## src/rtl/uart_rx_fifo.sv

```systemverilog
// Loopback byte buffer: queues every byte strobed out of the UART receiver and
// hands them to the transmitter one data-ready strobe at a time, only while it is idle.
module uart_rx_fifo #(
    parameter int DEPTH        = 16,
    parameter int ADDR_W       = 4,
    parameter int BUSY_TIMEOUT = 16
) (
    input  logic              i_clk,
    input  logic              i_reset,
    input  logic              i_rx_done,
    input  logic [7:0]        i_rx_data,
    input  logic              i_tx_busy,
    output logic              o_tx_dr,
    output logic [7:0]        o_tx_data,
    output logic [ADDR_W:0]   o_count,
    output logic              o_empty,
    output logic              o_full,
    output logic              o_overflow,
    output logic [7:0]        o_last_rx
);

    localparam int              TW        = (BUSY_TIMEOUT > 1) ? $clog2(BUSY_TIMEOUT) : 1;
    localparam logic [ADDR_W:0] FULL_CNT  = (ADDR_W+1)'(DEPTH);
    localparam logic [TW-1:0]   TOUT_LAST = TW'(BUSY_TIMEOUT - 1);

    typedef enum logic [1:0] {
        IDLE      = 2'd0,
        SEND      = 2'd1,
        WAIT_RISE = 2'd2,
        WAIT_FALL = 2'd3
    } state_t;

    state_t            state, state_nxt;
    logic [TW-1:0]     tcnt;
    logic [7:0]        mem [DEPTH];
    logic [ADDR_W-1:0] wr_ptr, rd_ptr;
    logic [ADDR_W:0]   count;
    logic              pop, push, drop;

    // A pop in the same cycle frees a slot, so a push into a full buffer still lands.
    assign push = i_rx_done && ((count != FULL_CNT) || pop);
    assign drop = i_rx_done && !push;

    assign o_tx_dr = (state == SEND);
    assign o_count = count;
    assign o_empty = (count == '0);
    assign o_full  = (count == FULL_CNT);

    always_ff @(posedge i_clk) begin
        if (i_reset) begin
            state <= IDLE;
            tcnt  <= '0;
        end else begin
            state <= state_nxt;
            if (state == SEND)
                tcnt <= '0;
            else if (state == WAIT_RISE && !i_tx_busy)
                tcnt <= tcnt + 1'b1;
        end
    end

    always_comb begin
        state_nxt = state;
        pop       = 1'b0;
        case (state)
            IDLE: begin
                if (count != '0 && !i_tx_busy) begin
                    pop       = 1'b1;
                    state_nxt = SEND;
                end
            end
            SEND:      state_nxt = WAIT_RISE;
            WAIT_RISE: begin
                // A transmitter that never acknowledges costs us that byte, not the link.
                if (i_tx_busy)
                    state_nxt = WAIT_FALL;
                else if (tcnt == TOUT_LAST)
                    state_nxt = IDLE;
            end
            WAIT_FALL: begin
                if (!i_tx_busy)
                    state_nxt = IDLE;
            end
            default:   state_nxt = IDLE;
        endcase
    end

    always_ff @(posedge i_clk) begin
        if (push)
            mem[wr_ptr] <= i_rx_data;
    end

    always_ff @(posedge i_clk) begin
        if (i_reset) begin
            wr_ptr     <= '0;
            rd_ptr     <= '0;
            count      <= '0;
            o_tx_data  <= 8'h00;
            o_overflow <= 1'b0;
            o_last_rx  <= 8'h00;
        end else begin
            if (i_rx_done)
                o_last_rx <= i_rx_data;
            if (drop)
                o_overflow <= 1'b1;
            if (push)
                wr_ptr <= wr_ptr + 1'b1;
            if (pop) begin
                rd_ptr    <= rd_ptr + 1'b1;
                o_tx_data <= mem[rd_ptr];
            end
            case ({push, pop})
                2'b10:   count <= count + 1'b1;
                2'b01:   count <= count - 1'b1;
                default: count <= count;
            endcase
        end
    end

endmodule

```

## config.mk

```make
export PLATFORM = ihp-sg13g2
export DESIGN_NAME = uart_rx_fifo
export DESIGN_NICKNAME = d
export VERILOG_FILES = /design/src/rtl/uart_rx_fifo.sv
export SDC_FILE = /design/constraint.sdc
export NUM_CORES = 1
export LEC_CHECK = 0
export BUFFER_PORTS_ARGS = -buffer_cell sg13g2_buf_2
export CAP_MARGIN = 20
export CORE_AREA = 17 17 172 175
export CTS_BUF_LIST = sg13g2_buf_8
export DETAILED_ROUTE_END_ITERATION = 8
export DIE_AREA = 0 0 189 192
export PLACE_DENSITY = 0.82
export RECOVER_POWER = 25
export SYNTH_ARGS = -nofsm -noshare
export SYNTH_HDL_FRONTEND = slang
export SYNTH_SLANG_ARGS = --single-unit
```

## constraint.sdc

```tcl
create_clock -name i_clk -period 3.4 [get_ports i_clk]
set_input_delay 0.68 -clock i_clk [delete_from_list [all_inputs] [get_ports i_clk]]
set_output_delay 0.68 -clock i_clk [all_outputs]
set_load 0.03 [all_outputs]
```

* Word-level counts from Yosys, hierarchy flattened *
Memory sizes are Yosys's and may differ from the RTL's. A register that Yosys moved wholly into a read port is not among the register bits.
Index checks and enable logic that the tools add are counted.

word-level totals
  memories = 1
  word-level logic and storage cells = 47
  output and inout port bits = 25
  bits in registers = 28
  bits in writable memories = 128
  input bits = 12

cells by class
  add/subtract/negate cells = 5
  reductions and logical operators = 13
  multiplexer cells = 10
  eq/ne operators = 11

memories
  name  depth  width  read ports  clocked after Yosys merged registers in  write ports  RTL line  RTL
  mem   16     8      1           1                                        1            35        logic [7:0] mem [DEPTH];

operators by type and width
  cell                                                                     count
  4-bit by 1-bit adder with 4-bit output, second input constant            3
  5-bit case mux with 2 select lines                                       1
  2-bit 2-to-1 mux                                                         4
  2-bit case mux with 4 select lines                                       1
  2-bit == test, second input constant                                     3
  5-bit by 1-bit adder with 5-bit output, second input constant            1
  5-bit == test, second input constant                                     1
  5-bit zero test                                                          1
  5-bit inequality test, second input constant                             1
  5-bit nonzero test                                                       1
  5-bit by 1-bit subtractor with 5-bit output, second input constant       1
  2-bit by 1-bit == test with 1-bit output, second input constant          2
  4-bit == test, second input constant                                     1
  1-bit logical AND                                                        4
  1-bit 2-to-1 mux                                                         4
  2-bit inequality test, second input constant                             2
  3-bit by 2-bit inequality test with 1-bit output, second input constant  1
  3-bit AND reduction                                                      1
  1-bit zero test                                                          2
  2-bit zero test                                                          1
  2-bit nonzero test                                                       1
  2-bit OR reduction                                                       1
  1-bit logical OR                                                         1

* Depth between registers and ports, before layout *
Gate-level depths: netlist (run 1).

  word-level depth = 8
  gate-level depth with buffers = 10
  mapped depth without buffers = 5

* Worst setup path after synthesis (run 1) *
Ideal clock, no wire load.

  path type = input-to-reg
  from = input port i_tx_busy
  to = memory mem[3][0]
  library setup time = 0.122 ns
  data arrival time = 1.660 ns
  stages = 10
  setup slack = 1.618 ns
  data required time = 3.278 ns
  buffers on the path = 5
  cells stage by stage = buf_4 -> or3_1 -> buf_4 -> nand3_1 -> buf_4 -> nand4_1 -> buf_4 -> nor3_2 -> buf_8 -> mux2_1

on the way
  word-level cells in the longest chain between the ends = 8

RTL lines
  what                                    RTL line  RTL
  start, declared                         12        input logic i_tx_busy,
  1-bit zero test                         -
  1-bit logical AND                       67        if (count != '0 && !i_tx_busy) begin
  1-bit 2-to-1 mux                        67
  1-bit 2-to-1 mux                        65        case (state)
  1-bit logical OR                        41        assign push = i_rx_done && ((count != FULL_CNT) || pop);
  1-bit logical AND                       41
  1-bit 2-to-1 mux                        89        if (push)
  1-bit 2-to-1 mux (not written as such)  90        mem[wr_ptr] <= i_rx_data;
  end, declared                           35

Every way passes these cells.

* Final worst setup path (run 1) *
  from = input port i_tx_busy
  to = memory mem[11][1]

Same word-level chain as after synthesis.

==> results of run 1 <==
==> layout by cell type (no fill, tap or decap), types with 11 or more instances in the layout <==
| cell | Yosys | routed |
|---|---|---|
| nand2_1 | 47 | 47 |
| mux4_1 | 40 | 40 |
| mux2_1 | 131 | 131 |
| buf_1 | 31 | 65 |
| buf_8 | 12 | 49 |
| a21oi_1 | 24 | 25 |
| dfrbpq_1 | 164 | 164 |
| buf_2 | 8 | 13 |
| tiehi | 1 | 164 |
| inv_1 | 7 | 11 |
| nor2_1 | 22 | 22 |
==> layout make-up <==
class,count,area [um2]
Inverter,7,38.1
Fill cell,1030,7640
Clock inverter,4,21.8
Sequential cell,164,8030
Clock buffer,49,1160
Multi-Input combinational cell,324,5280
Timing Repair Buffer,78,590
Tie cell,164,1190
==> metrics by stage <==
stage	total power [mW]	cell area [um2]	std cells	worst slack [ns]	hold WS, ns
after floorplan	3.53	15300	721	1.62	0.298
after global placement	3.64	15200	737	1.01	0.287
after detailed placement	3.66	15200	737	0.902	0.293
after CTS	5.28	16400	790	1.21	0.300
after global routing	5.42	16300	790	1.04	0.307
final	5.25	16300	790	1.13	0.292
==> flip-flops by register name (all words and copies together), names as in the netlist <==
| register | cells |
|---|---|
| mem | 128 |
| o_last_rx | 8 |
| o_overflow | 1 |
| o_tx_data | 8 |
| rd_ptr | 4 |
| o_count | 5 |
| state | 2 |
| tcnt | 4 |
| wr_ptr | 4 |
==> kinds of logic (layout without fill, tap and decap cells) <==
family | after synthesis | count (layout) | share of synthesized area
AOI/OAI and AO/OA | 33 | 33 | 0.0219
xor gates and xnor gates | 12 | 12 | 0.0123
buffers and inverters | 69 | 138 | 0.0572
DFF | 164 | 164 | 0.568
muxes | 171 | 171 | 0.276
other | 1 | 164 | 0.000513
and+or+nand+nor | 108 | 108 | 0.0645
==> worst max path at each step <==
stage                         start                   end  slack [ns]
final                     i_tx_busy  mem[11][1]$_DFFE_PP_        1.13
after global routing      i_tx_busy  mem[11][1]$_DFFE_PP_        1.04
after CTS                 i_tx_busy  mem[11][1]$_DFFE_PP_        1.21
after detailed placement  i_tx_busy  mem[11][1]$_DFFE_PP_        0.90
after global placement    i_tx_busy  mem[11][4]$_DFFE_PP_        1.01
after floorplan           i_tx_busy   mem[3][0]$_DFFE_PP_        1.62
==> worst max-delay path, cell delays in order <==
cell and delay, ns:
buf_1 0.12, or3_1 0.20, nand3_1 0.14, nand4_1 0.42, nor2_1 0.60, mux2_1 0.28
==> report_power, final <==
part	total [mW]	switching, mW	internal, mW
clock	1.62	0.565	1.06
combinational	0.655	0.322	0.333
sequential	2.97	0.0931	2.88
==> metal layers <==
| layer | vias up | GRT usage | share of wire |
|---|---|---|---|
| Metal1 | 2453 | - | - |
| Metal2 | 2199 | 0.229 | 0.55 |
| Metal5 | - | 0 | 0 |
| Metal3 | 95 | 0.135 | 0.42 |
| Metal4 | 0 | 0.00225 | 0.035 |
==> results.md, run 1 <==
* Most frequent cell after synthesis: dfrbpq_1
* WL Metal3 at 9760 um
* DR WL/cell at 29.5 um
* CTS Buffer Depth at 3
* Metal4 wire len at 824 um
* WP data arrival at 2.45 ns
* Die width at 189 um
* Largest area contributor in the netlist: dfrbpq_1
* Worst R2R Start: state[1]$_SDFFE_PP0P_
* CTS Root Cell: buf_8
* Worst-path maximum fanout at 8
* Placer congestion estimate at 0.444
* Top cells by area, synth: dfrbpq_1 (57%), mux2_1 (17%), mux4_1 (11%)
* Relative slew slack at 0.742
* IO buf count at 36
* Post-CTS Resized at 0
* Router iterations before antenna repair at 4
* Hold Path Stages at 2
* Flops & latches, synth at 164
* Remaining antenna violation count at 0
* Cts bufs inserted at 49
* Core area at 24,000 um2
* Die H at 192 um
* Synth Flop Type: dfrbpq_1
* Post-CTS Setup Bufs at 0
* Well Taps at 0
* Reg2reg end: mem[11][1]$_DFFE_PP_
* Gr usage total at 0.0886
* RSZ-0062 raised after global routing: no
* Hold WC Path Type: flop to flop
* Req. time, crit path at 3.58 ns
* DRT iter0 DRCs at 268
* P_leak at 586 nW
* Via Count at 4,747
* Max Cap Viol at 0
* Worst-case reg-to-reg path depth at 5
* Yosys warnings at 1
* Maximum clock rate at 440 MHz
* Post-Syn Instances at 558
* Diodes inserted at 0
* Starting density of the core at 0.591
* Die area at 36,300 um2
* Rows at 41
* Run status: complete, but fails checks
* Final setup fails at 0
* Final core utilization at 0.681
* Worst Clk Skew at 0.0101 ns
* Max-fanout violation count at 1
* CTS tree: built
* Fraction of layout cells with a size suffix above 1 at 0.0823
* Peak supply drop at 0.00365 V
* Destination of the worst hold path: o_tx_data[1]$_SDFFE_PP0P_
* Mean post-synth cell area at 25.4 um2
* CTS Hold Buffers Added at 0
* Post-synth top area share at 0.568
* Worst skew pair latency at 0.31 ns
* Antenna violations before repair at 0
* Failing checks: fanout limit
* Metal2 Wirelength at 12,700 um
* Hold Vio Cnt, Final at 0
* WL final at 23,300 um
* First-pass GRT wire length at 36,100 um
* Fin crit share at 0.669
* Nets at 800
* Clk slew on worst S/H paths at 0.02 ns
* Post-synthesis sequential area ratio at 0.568
* Vias in the first global route at 5,134
* Fin. max-slew vios at 0
* Grt ovf at 0
* DP HPWL at 16,800 um
* Worst-Margin Slew at 0.646 ns
* Setup slack, reg-to-reg at 1.38 ns
* Largest net degree at the start of global routing at 17
* Tmin final at 2.27 ns
* Clk sinks at 164
* Drt drc at 0
* Hold_sp: o_tx_data[1]$_SDFFE_PP0P_
* H-tree levels at 5
* Crit path capture type: flop
* Area grow syn2layout at 15.3%
* Cell variety after synth at 33
* Post-synth top cells: dfrbpq_1 (164), mux2_1 (131), nand2_1 (47)
* Critical Path Start Type: input pin
* Cell Area, Synth at 14,100 um2
* Post-DR vias/cell at 6.01
* I/O pin total at 37
* Critical path class: input pin to flop
* P per Cell Area at 322 nW/um2
* Setup TNS at 0 ns
(Power assumes the default switching activity.)
==> run 2, diff against run 1 <==
--- a/config.mk
+++ b/config.mk
@@ -5,12 +5,13 @@
 export SDC_FILE = /design/constraint.sdc
 export NUM_CORES = 1
 export LEC_CHECK = 0
+export ABC_AREA = 1
 export BUFFER_PORTS_ARGS = -buffer_cell sg13g2_buf_2
 export CAP_MARGIN = 20
-export CORE_AREA = 17 17 172 175
+export CORE_AREA = 17 17 170 173
 export CTS_BUF_LIST = sg13g2_buf_8
 export DETAILED_ROUTE_END_ITERATION = 8
-export DIE_AREA = 0 0 189 192
+export DIE_AREA = 0 0 187 190
 export PLACE_DENSITY = 0.82
 export RECOVER_POWER = 25
 export SYNTH_ARGS = -nofsm -noshare
==> constraint.sdc (replaced) <==
create_clock -name i_clk -period 2.2 [get_ports i_clk]
set_input_delay 0.44 -clock i_clk [delete_from_list [all_inputs] [get_ports i_clk]]
set_output_delay 0.44 -clock i_clk [all_outputs]
set_load 0.03 [all_outputs]
==> run 2 against run 1 <==
Compared with the run above:
- non-clock buffer count rose by 50
- die area shrank 2.1%
- largest cell class unchanged
- worst setup slack lost 0.64 ns
- synthesized area shrank 2.0%
- the flow still finishes with violations (fanout limit)
==> results.md, run 2 <==
* Post-synth top area share at 0.580
* Max-fanout violation count at 1
* I/O pin total at 37
* Grt ovf at 0
* Largest net degree at the start of global routing at 17
* Worst-Margin Slew at 0.403 ns
* Post-DR vias/cell at 5.79
* Worst skew pair latency at 0.31 ns
* Post-Syn Instances at 846
* Gr usage total at 0.103
* Cts bufs inserted at 49
* H-tree levels at 5
* DP HPWL at 20,000 um
* Post-CTS Setup Bufs at 0
* CTS Hold Buffers Added at 0
* Non-Filler Instances at 1,139
* DR WL/cell at 23.4 um
* Tmin final at 1.72 ns
* Router iterations before antenna repair at 5
* Clk sinks at 164
* WL final at 26,700 um
* Sw Share at 0.229
* Synth Flop Type: dfrbpq_1
* Cell Area, Synth at 13,900 um2
* CTS Root Cell: buf_8
* Rows at 40
* Worst Clk Skew at 0.00864 ns
* Post-Place Cells at 1,086
* Post-synthesis sequential area ratio at 0.580
* Maximum clock rate at 583 MHz
* Top cells by area, synth: dfrbpq_1 (58%), o21ai_1 (10%), nand2_1 (8.5%)
* Fin Hold WS at 0.286 ns
* Crit path capture type: flop
* Logic pwr share at 0.166
* Most frequent cell after synthesis: dfrbpq_1
* Post-synth top cells: dfrbpq_1 (164), nand2_1 (162), o21ai_1 (155)
* Largest area contributor in the netlist: dfrbpq_1
* Max Cap Viol at 0
* First-pass GRT wire length at 42,700 um
* Die area at 35,500 um2
* Nets at 1,149
* Sequential power share at 0.547
* Relative slew slack at 0.839
* DRT iter0 DRCs at 383
* Clock share of power at 0.286
* Yosys warnings at 1
* Area grow syn2layout at 21.0%
* Die width at 187 um
* Reg with most FFs: mem
* Setup TNS at 0 ns
* Cell variety after synth at 26
* WP data arrival at 1.88 ns
* Drt drc at 0
* P_leak at 486 nW
* RSZ-0062 raised after global routing: no
* Metal4 wire len at 1020 um
* Antenna violations before repair at 0
* Failing checks: fanout limit
* Core area at 23,100 um2
* Mean post-synth cell area at 16.4 um2
* Largest register FFs at 128
* Via Count at 6,597
* Final core utilization at 0.726
* Run status: complete, but fails checks
* Die H at 190 um
* Hold Vio Cnt, Final at 0
* Fraction of layout cells with a size suffix above 1 at 0.0755
* Fin. max-slew vios at 0
* Most frequent cells in the layout: nand2_1 (164), dfrbpq_1 (164), tiehi (164), o21ai_1 (155), buf_1 (115)
* Max layer used: Metal5
* Well Taps at 0
* Starting density of the core at 0.601
* P per Cell Area at 524 nW/um2
* Critical path class: flop to flop
* Worst-path maximum fanout at 8
* Psw at 2.01 mW
* Final setup fails at 0
* Fin crit share at 0.780
* Flops & latches, synth at 164
* Pint at 6.77 mW
* Vias in the first global route at 6,660
* WL Metal3 at 11,700 um
* Metal2 Wirelength at 13,900 um
* Post-CTS Resized at 0
* Placer congestion estimate at 0.454
* Remaining antenna violation count at 0
* Req. time, crit path at 2.36 ns
* Diodes inserted at 0
* Clk slew on worst S/H paths at 0.03 ns
* CTS tree: built
* Biggest regs: mem x128, o_last_rx x8, o_tx_data x8
* Critical Path Start Type: flop
* CTS Buffer Depth at 3
* Hold WC Path Type: flop to flop
* Peak supply drop at 0.00877 V
* IO buf count at 36
==> run 2: worst paths after layout <==
check | start | end | slack [ns] | cells past startpoint
setup / recovery | o_count[0]$_SDFFE_PP0P_ | mem[1][1]$_DFFE_PP_ | 0.48 | 9
hold / removal | mem[10][5]$_DFFE_PP_ | mem[10][5]$_DFFE_PP_ | 0.29 | 2
setup reg to reg | o_count[0]$_SDFFE_PP0P_ | mem[1][1]$_DFFE_PP_ | 0.48 | 9
hold reg to reg | mem[10][5]$_DFFE_PP_ | mem[10][5]$_DFFE_PP_ | 0.29 | 2
==> run 2: critical path, stage by stage (launching register included) <==
cell	delay [ns]
dfrbpq_1	0.25
nor2_1	0.08
nand3_1	0.08
nand3_1	0.13
nand2_2	0.05
nand2_1	0.27
nor3_2	0.28
nand2_2	0.14
buf_1	0.18
o21ai_1	0.12
==> run 2: cells by family (layout without fill, tap and decap cells) <==
logic type | after synthesis | after routing | share of synthesized area
and+or+nand+nor | 367 | 367 | 0.221
AOI/OAI and AO/OA | 224 | 224 | 0.152
DFF | 164 | 164 | 0.580
buffers and inverters | 86 | 216 | 0.0424
xor gates and xnor gates | 4 | 4 | 0.00419
other | 1 | 164 | 0.000524
==> run 2: per-stage QoR <==
step                      setup slack (ns)  power, mW  cell area, um2
after floorplan                      0.718       5.81           15000
after detailed placement             0.504       6.29           15600
after CTS                            0.569       8.80           16800
after global placement               0.542       6.24           15600
after global routing                 0.264       9.13           16800
final                                0.484       8.78           16800
==> run 2: layout make-up <==
| class | count | area, um2 |
|---|---|---|
| flip-flops and latches | 164 | 8030 |
| fillers | 1054 | 6310 |
| multi-input cells | 595 | 5220 |
| tie cells | 164 | 1190 |
| clock buffers | 49 | 1160 |
| repair buffers | 128 | 953 |
| inverters | 35 | 191 |
| clock inverters | 4 | 21.8 |
==> run 2: routing by layer <==
layer   GRT usage  up-vias
Metal1          -     3407
Metal4    0.00185        6
Metal2      0.253     2992
Metal5          0        -
Metal3      0.166      192
==> run 2: power groups by stage <==
stage,combinational (mW),clock [mW],sequential (mW)
final,1.46,2.51,4.81
after global routing,1.63,2.67,4.84
after CTS,1.47,2.52,4.81
after detailed placement,1.45,0,4.84
after global placement,1.42,0,4.83
after floorplan,0.945,0,4.87
==> run 3, diff against run 2 <==
--- a/config.mk
+++ b/config.mk
@@ -5,13 +5,13 @@
 export SDC_FILE = /design/constraint.sdc
 export NUM_CORES = 1
 export LEC_CHECK = 0
-export ABC_AREA = 1
+export ABC_AREA = 0
 export BUFFER_PORTS_ARGS = -buffer_cell sg13g2_buf_2
 export CAP_MARGIN = 20
-export CORE_AREA = 17 17 170 173
+export CORE_AREA = 17 17 172 175
 export CTS_BUF_LIST = sg13g2_buf_8
 export DETAILED_ROUTE_END_ITERATION = 8
-export DIE_AREA = 0 0 187 190
+export DIE_AREA = 0 0 189 192
 export PLACE_DENSITY = 0.82
 export RECOVER_POWER = 25
 export SYNTH_ARGS = -nofsm -noshare
==> constraint.sdc (replaced) <==
create_clock -name i_clk -period 1.66 [get_ports i_clk]
set_input_delay 0.332 -clock i_clk [delete_from_list [all_inputs] [get_ports i_clk]]
set_output_delay 0.332 -clock i_clk [all_outputs]
set_load 0.03 [all_outputs]
==> run 3 against run 2 <==
Compared with the run above:
- the flow still finishes with violations (fanout limit)
- clock power increased by 32%
- die area increased by 2.1%
- critical endpoint is now mem[7][3]$_DFFE_PP_
- total power increased by 24%
- first-iteration DRC count decreased by 41%
- critical path depth decreased by 2
- cell area decreased by 1.2%
- critical path type unchanged
- non-clock buffer count decreased by 32
- maximum frequency increased by 9.5%
- count of clock-buffer cells in the layout unchanged
- worst hold slack got worse by 0.072 ns
- sequential power increased by 26%
==> results.md, run 3 (synthesis results as in run 1) <==
* P per Cell Area at 655 nW/um2
* Sw Share at 0.188
* Failing checks: fanout limit
* Worst Clk Skew at 0.00434 ns
* Die H at 192 um
* Final setup fails at 0
* Fin Hold WS at 0.214 ns
* Pint at 8.80 mW
* Starting density of the core at 0.591
* Relative slew slack at 0.854
* Clk sinks at 164
* Dpl cell area at 15,400 um2
* Most frequent cells in the layout: dfrbpq_1 (164), tiehi (164), mux2_1 (131), buf_8 (51), buf_1 (48)
* Rows at 41
* I/O pin total at 37
* Post-DR vias/cell at 5.85
* Fraction of layout cells with a size suffix above 1 at 0.127
* IO buf count at 36
* DR WL/cell at 29.2 um
* Cts bufs inserted at 49
* Remaining antenna violation count at 0
* Max-fanout violation count at 1
* Die area at 36,300 um2
* Core area at 24,000 um2
* Vias in the first global route at 5,036
* Largest net degree at the start of global routing at 17
* P_leak at 577 nW
* DP HPWL at 17,200 um
* Tmin final at 1.57 ns
* Logic pwr share at 0.133
* H-tree levels at 5
* Fillers at 1,008
* Maximum clock rate at 638 MHz
* Largest register FFs at 128
* Via Count at 4,730
* Fin. max-slew vios at 0
* Fin crit share at 0.944
* Diodes inserted at 0
* Well Taps at 0
* CTS tree: built
* WP data arrival at 1.75 ns
* DRT iter0 DRCs at 225
* Final worst slack at 0.0925 ns
* Die width at 189 um
* Max Cap Viol at 0
* Run status: complete, but fails checks
* First-pass GRT wire length at 36,300 um
* WL final at 23,600 um
* Critical path class: flop to flop
* Req. time, crit path at 1.84 ns
* Drt drc at 0
* Worst-Margin Slew at 0.365 ns
* CTS Root Cell: buf_8
* Peak supply drop at 0.00609 V
* Area grow syn2layout at 17.0%
* Reg with most FFs: mem
* Post-place setup slack at -0.0182 ns
* Sequential power share at 0.561
* Critical Path Start Type: flop
* Hold Vio Cnt, Final at 0
* Post-route cell area at 16,600 um2
* Worst skew pair latency at 0.30 ns
* Router iterations before antenna repair at 4
* Worst-path maximum fanout at 6
* Psw at 2.04 mW
* Multi-input logic area at 5300 um2
* Gr usage total at 0.0893
* Clock share of power at 0.306
* CTS Buffer Depth at 3
* Seq. cell area at 8030 um2
* Setup slack, reg-to-reg at 0.09 ns
* Antenna violations before repair at 0
* Grt ovf at 0
* Hold WC Path Type: input pin to flop
* Placer congestion estimate at 0.442
* Clk slew on worst S/H paths at 0.03 ns
* Crit path capture type: flop
* Nets at 818
* Biggest regs: mem x128, o_last_rx x8, o_tx_data x8
-- run 3: layout make-up --
| type | count | share of cell area |
|---|---|---|
| Sequential cell | 164 | 0.485 |
| Multi-Input combinational cell | 324 | 0.320 |
| Tie cell | 164 | 0.0719 |
| Clock buffer | 49 | 0.0698 |
| Timing Repair Buffer | 96 | 0.0494 |
| Inverter | 7 | 0.00230 |
| Clock inverter | 4 | 0.00132 |
-- run 3: routing by layer --
| metal | wire, um | GRT usage | vias to the layer above |
|---|---|---|---|
| Metal1 | - | - | 2492 |
| Metal5 | 8 | 0 | - |
| Metal3 | 9860 | 0.134 | 77 |
| Metal2 | 13100 | 0.235 | 2159 |
| Metal4 | 633 | 0 | 2 |
-- run 3: final timing paths --
| kind | end | from | depth (start not counted) |
|---|---|---|---|
| setup / recovery | mem[7][3]$_DFFE_PP_ | o_count[2]$_SDFFE_PP0P_ | 7 |
| hold / removal | tcnt[0]$_SDFFE_PP0P_ | i_reset | 2 |
| setup reg to reg | mem[7][3]$_DFFE_PP_ | o_count[2]$_SDFFE_PP0P_ | 7 |
| hold reg to reg | o_tx_data[7]$_SDFFE_PP0P_ | o_tx_data[7]$_SDFFE_PP0P_ | 2 |
-- run 3: stage by stage --
step	instances	util	setup TNS (ns)	power, mW
after floorplan	721	-	0	7.24
after global placement	752	0.642	-0.248	7.47
after detailed placement	752	0.642	-0.307	7.54
after CTS	805	0.691	0	10.9
after global routing	808	0.691	-0.0454	11.2
final	808	0.691	0	10.8
-- run 3: what timing repair did --
action,CTS,global route
hold buffers,0,0
resized for setup,0,0
endpoints found under the setup margin,0,8
setup buffers,0,3
-- run 3: critical path, cell delays in order (launching register included) --
cell	delay, ns
dfrbpq_1	0.23
nor4_2	0.25
nand3_1	0.16
nand4_1	0.08
buf_1	0.18
or2_1	0.20
buf_4	0.16
mux2_1	0.17
-- run 3: power by group through the flow --
stage / Clock, mW / Sequential (mW) / Combinational, mW
after floorplan: 0 / 6.14 / 1.10
after global placement: 0 / 6.10 / 1.37
after detailed placement: 0 / 6.12 / 1.41
after CTS: 3.35 / 6.08 / 1.42
after global routing: 3.52 / 6.11 / 1.56
final: 3.32 / 6.08 / 1.44
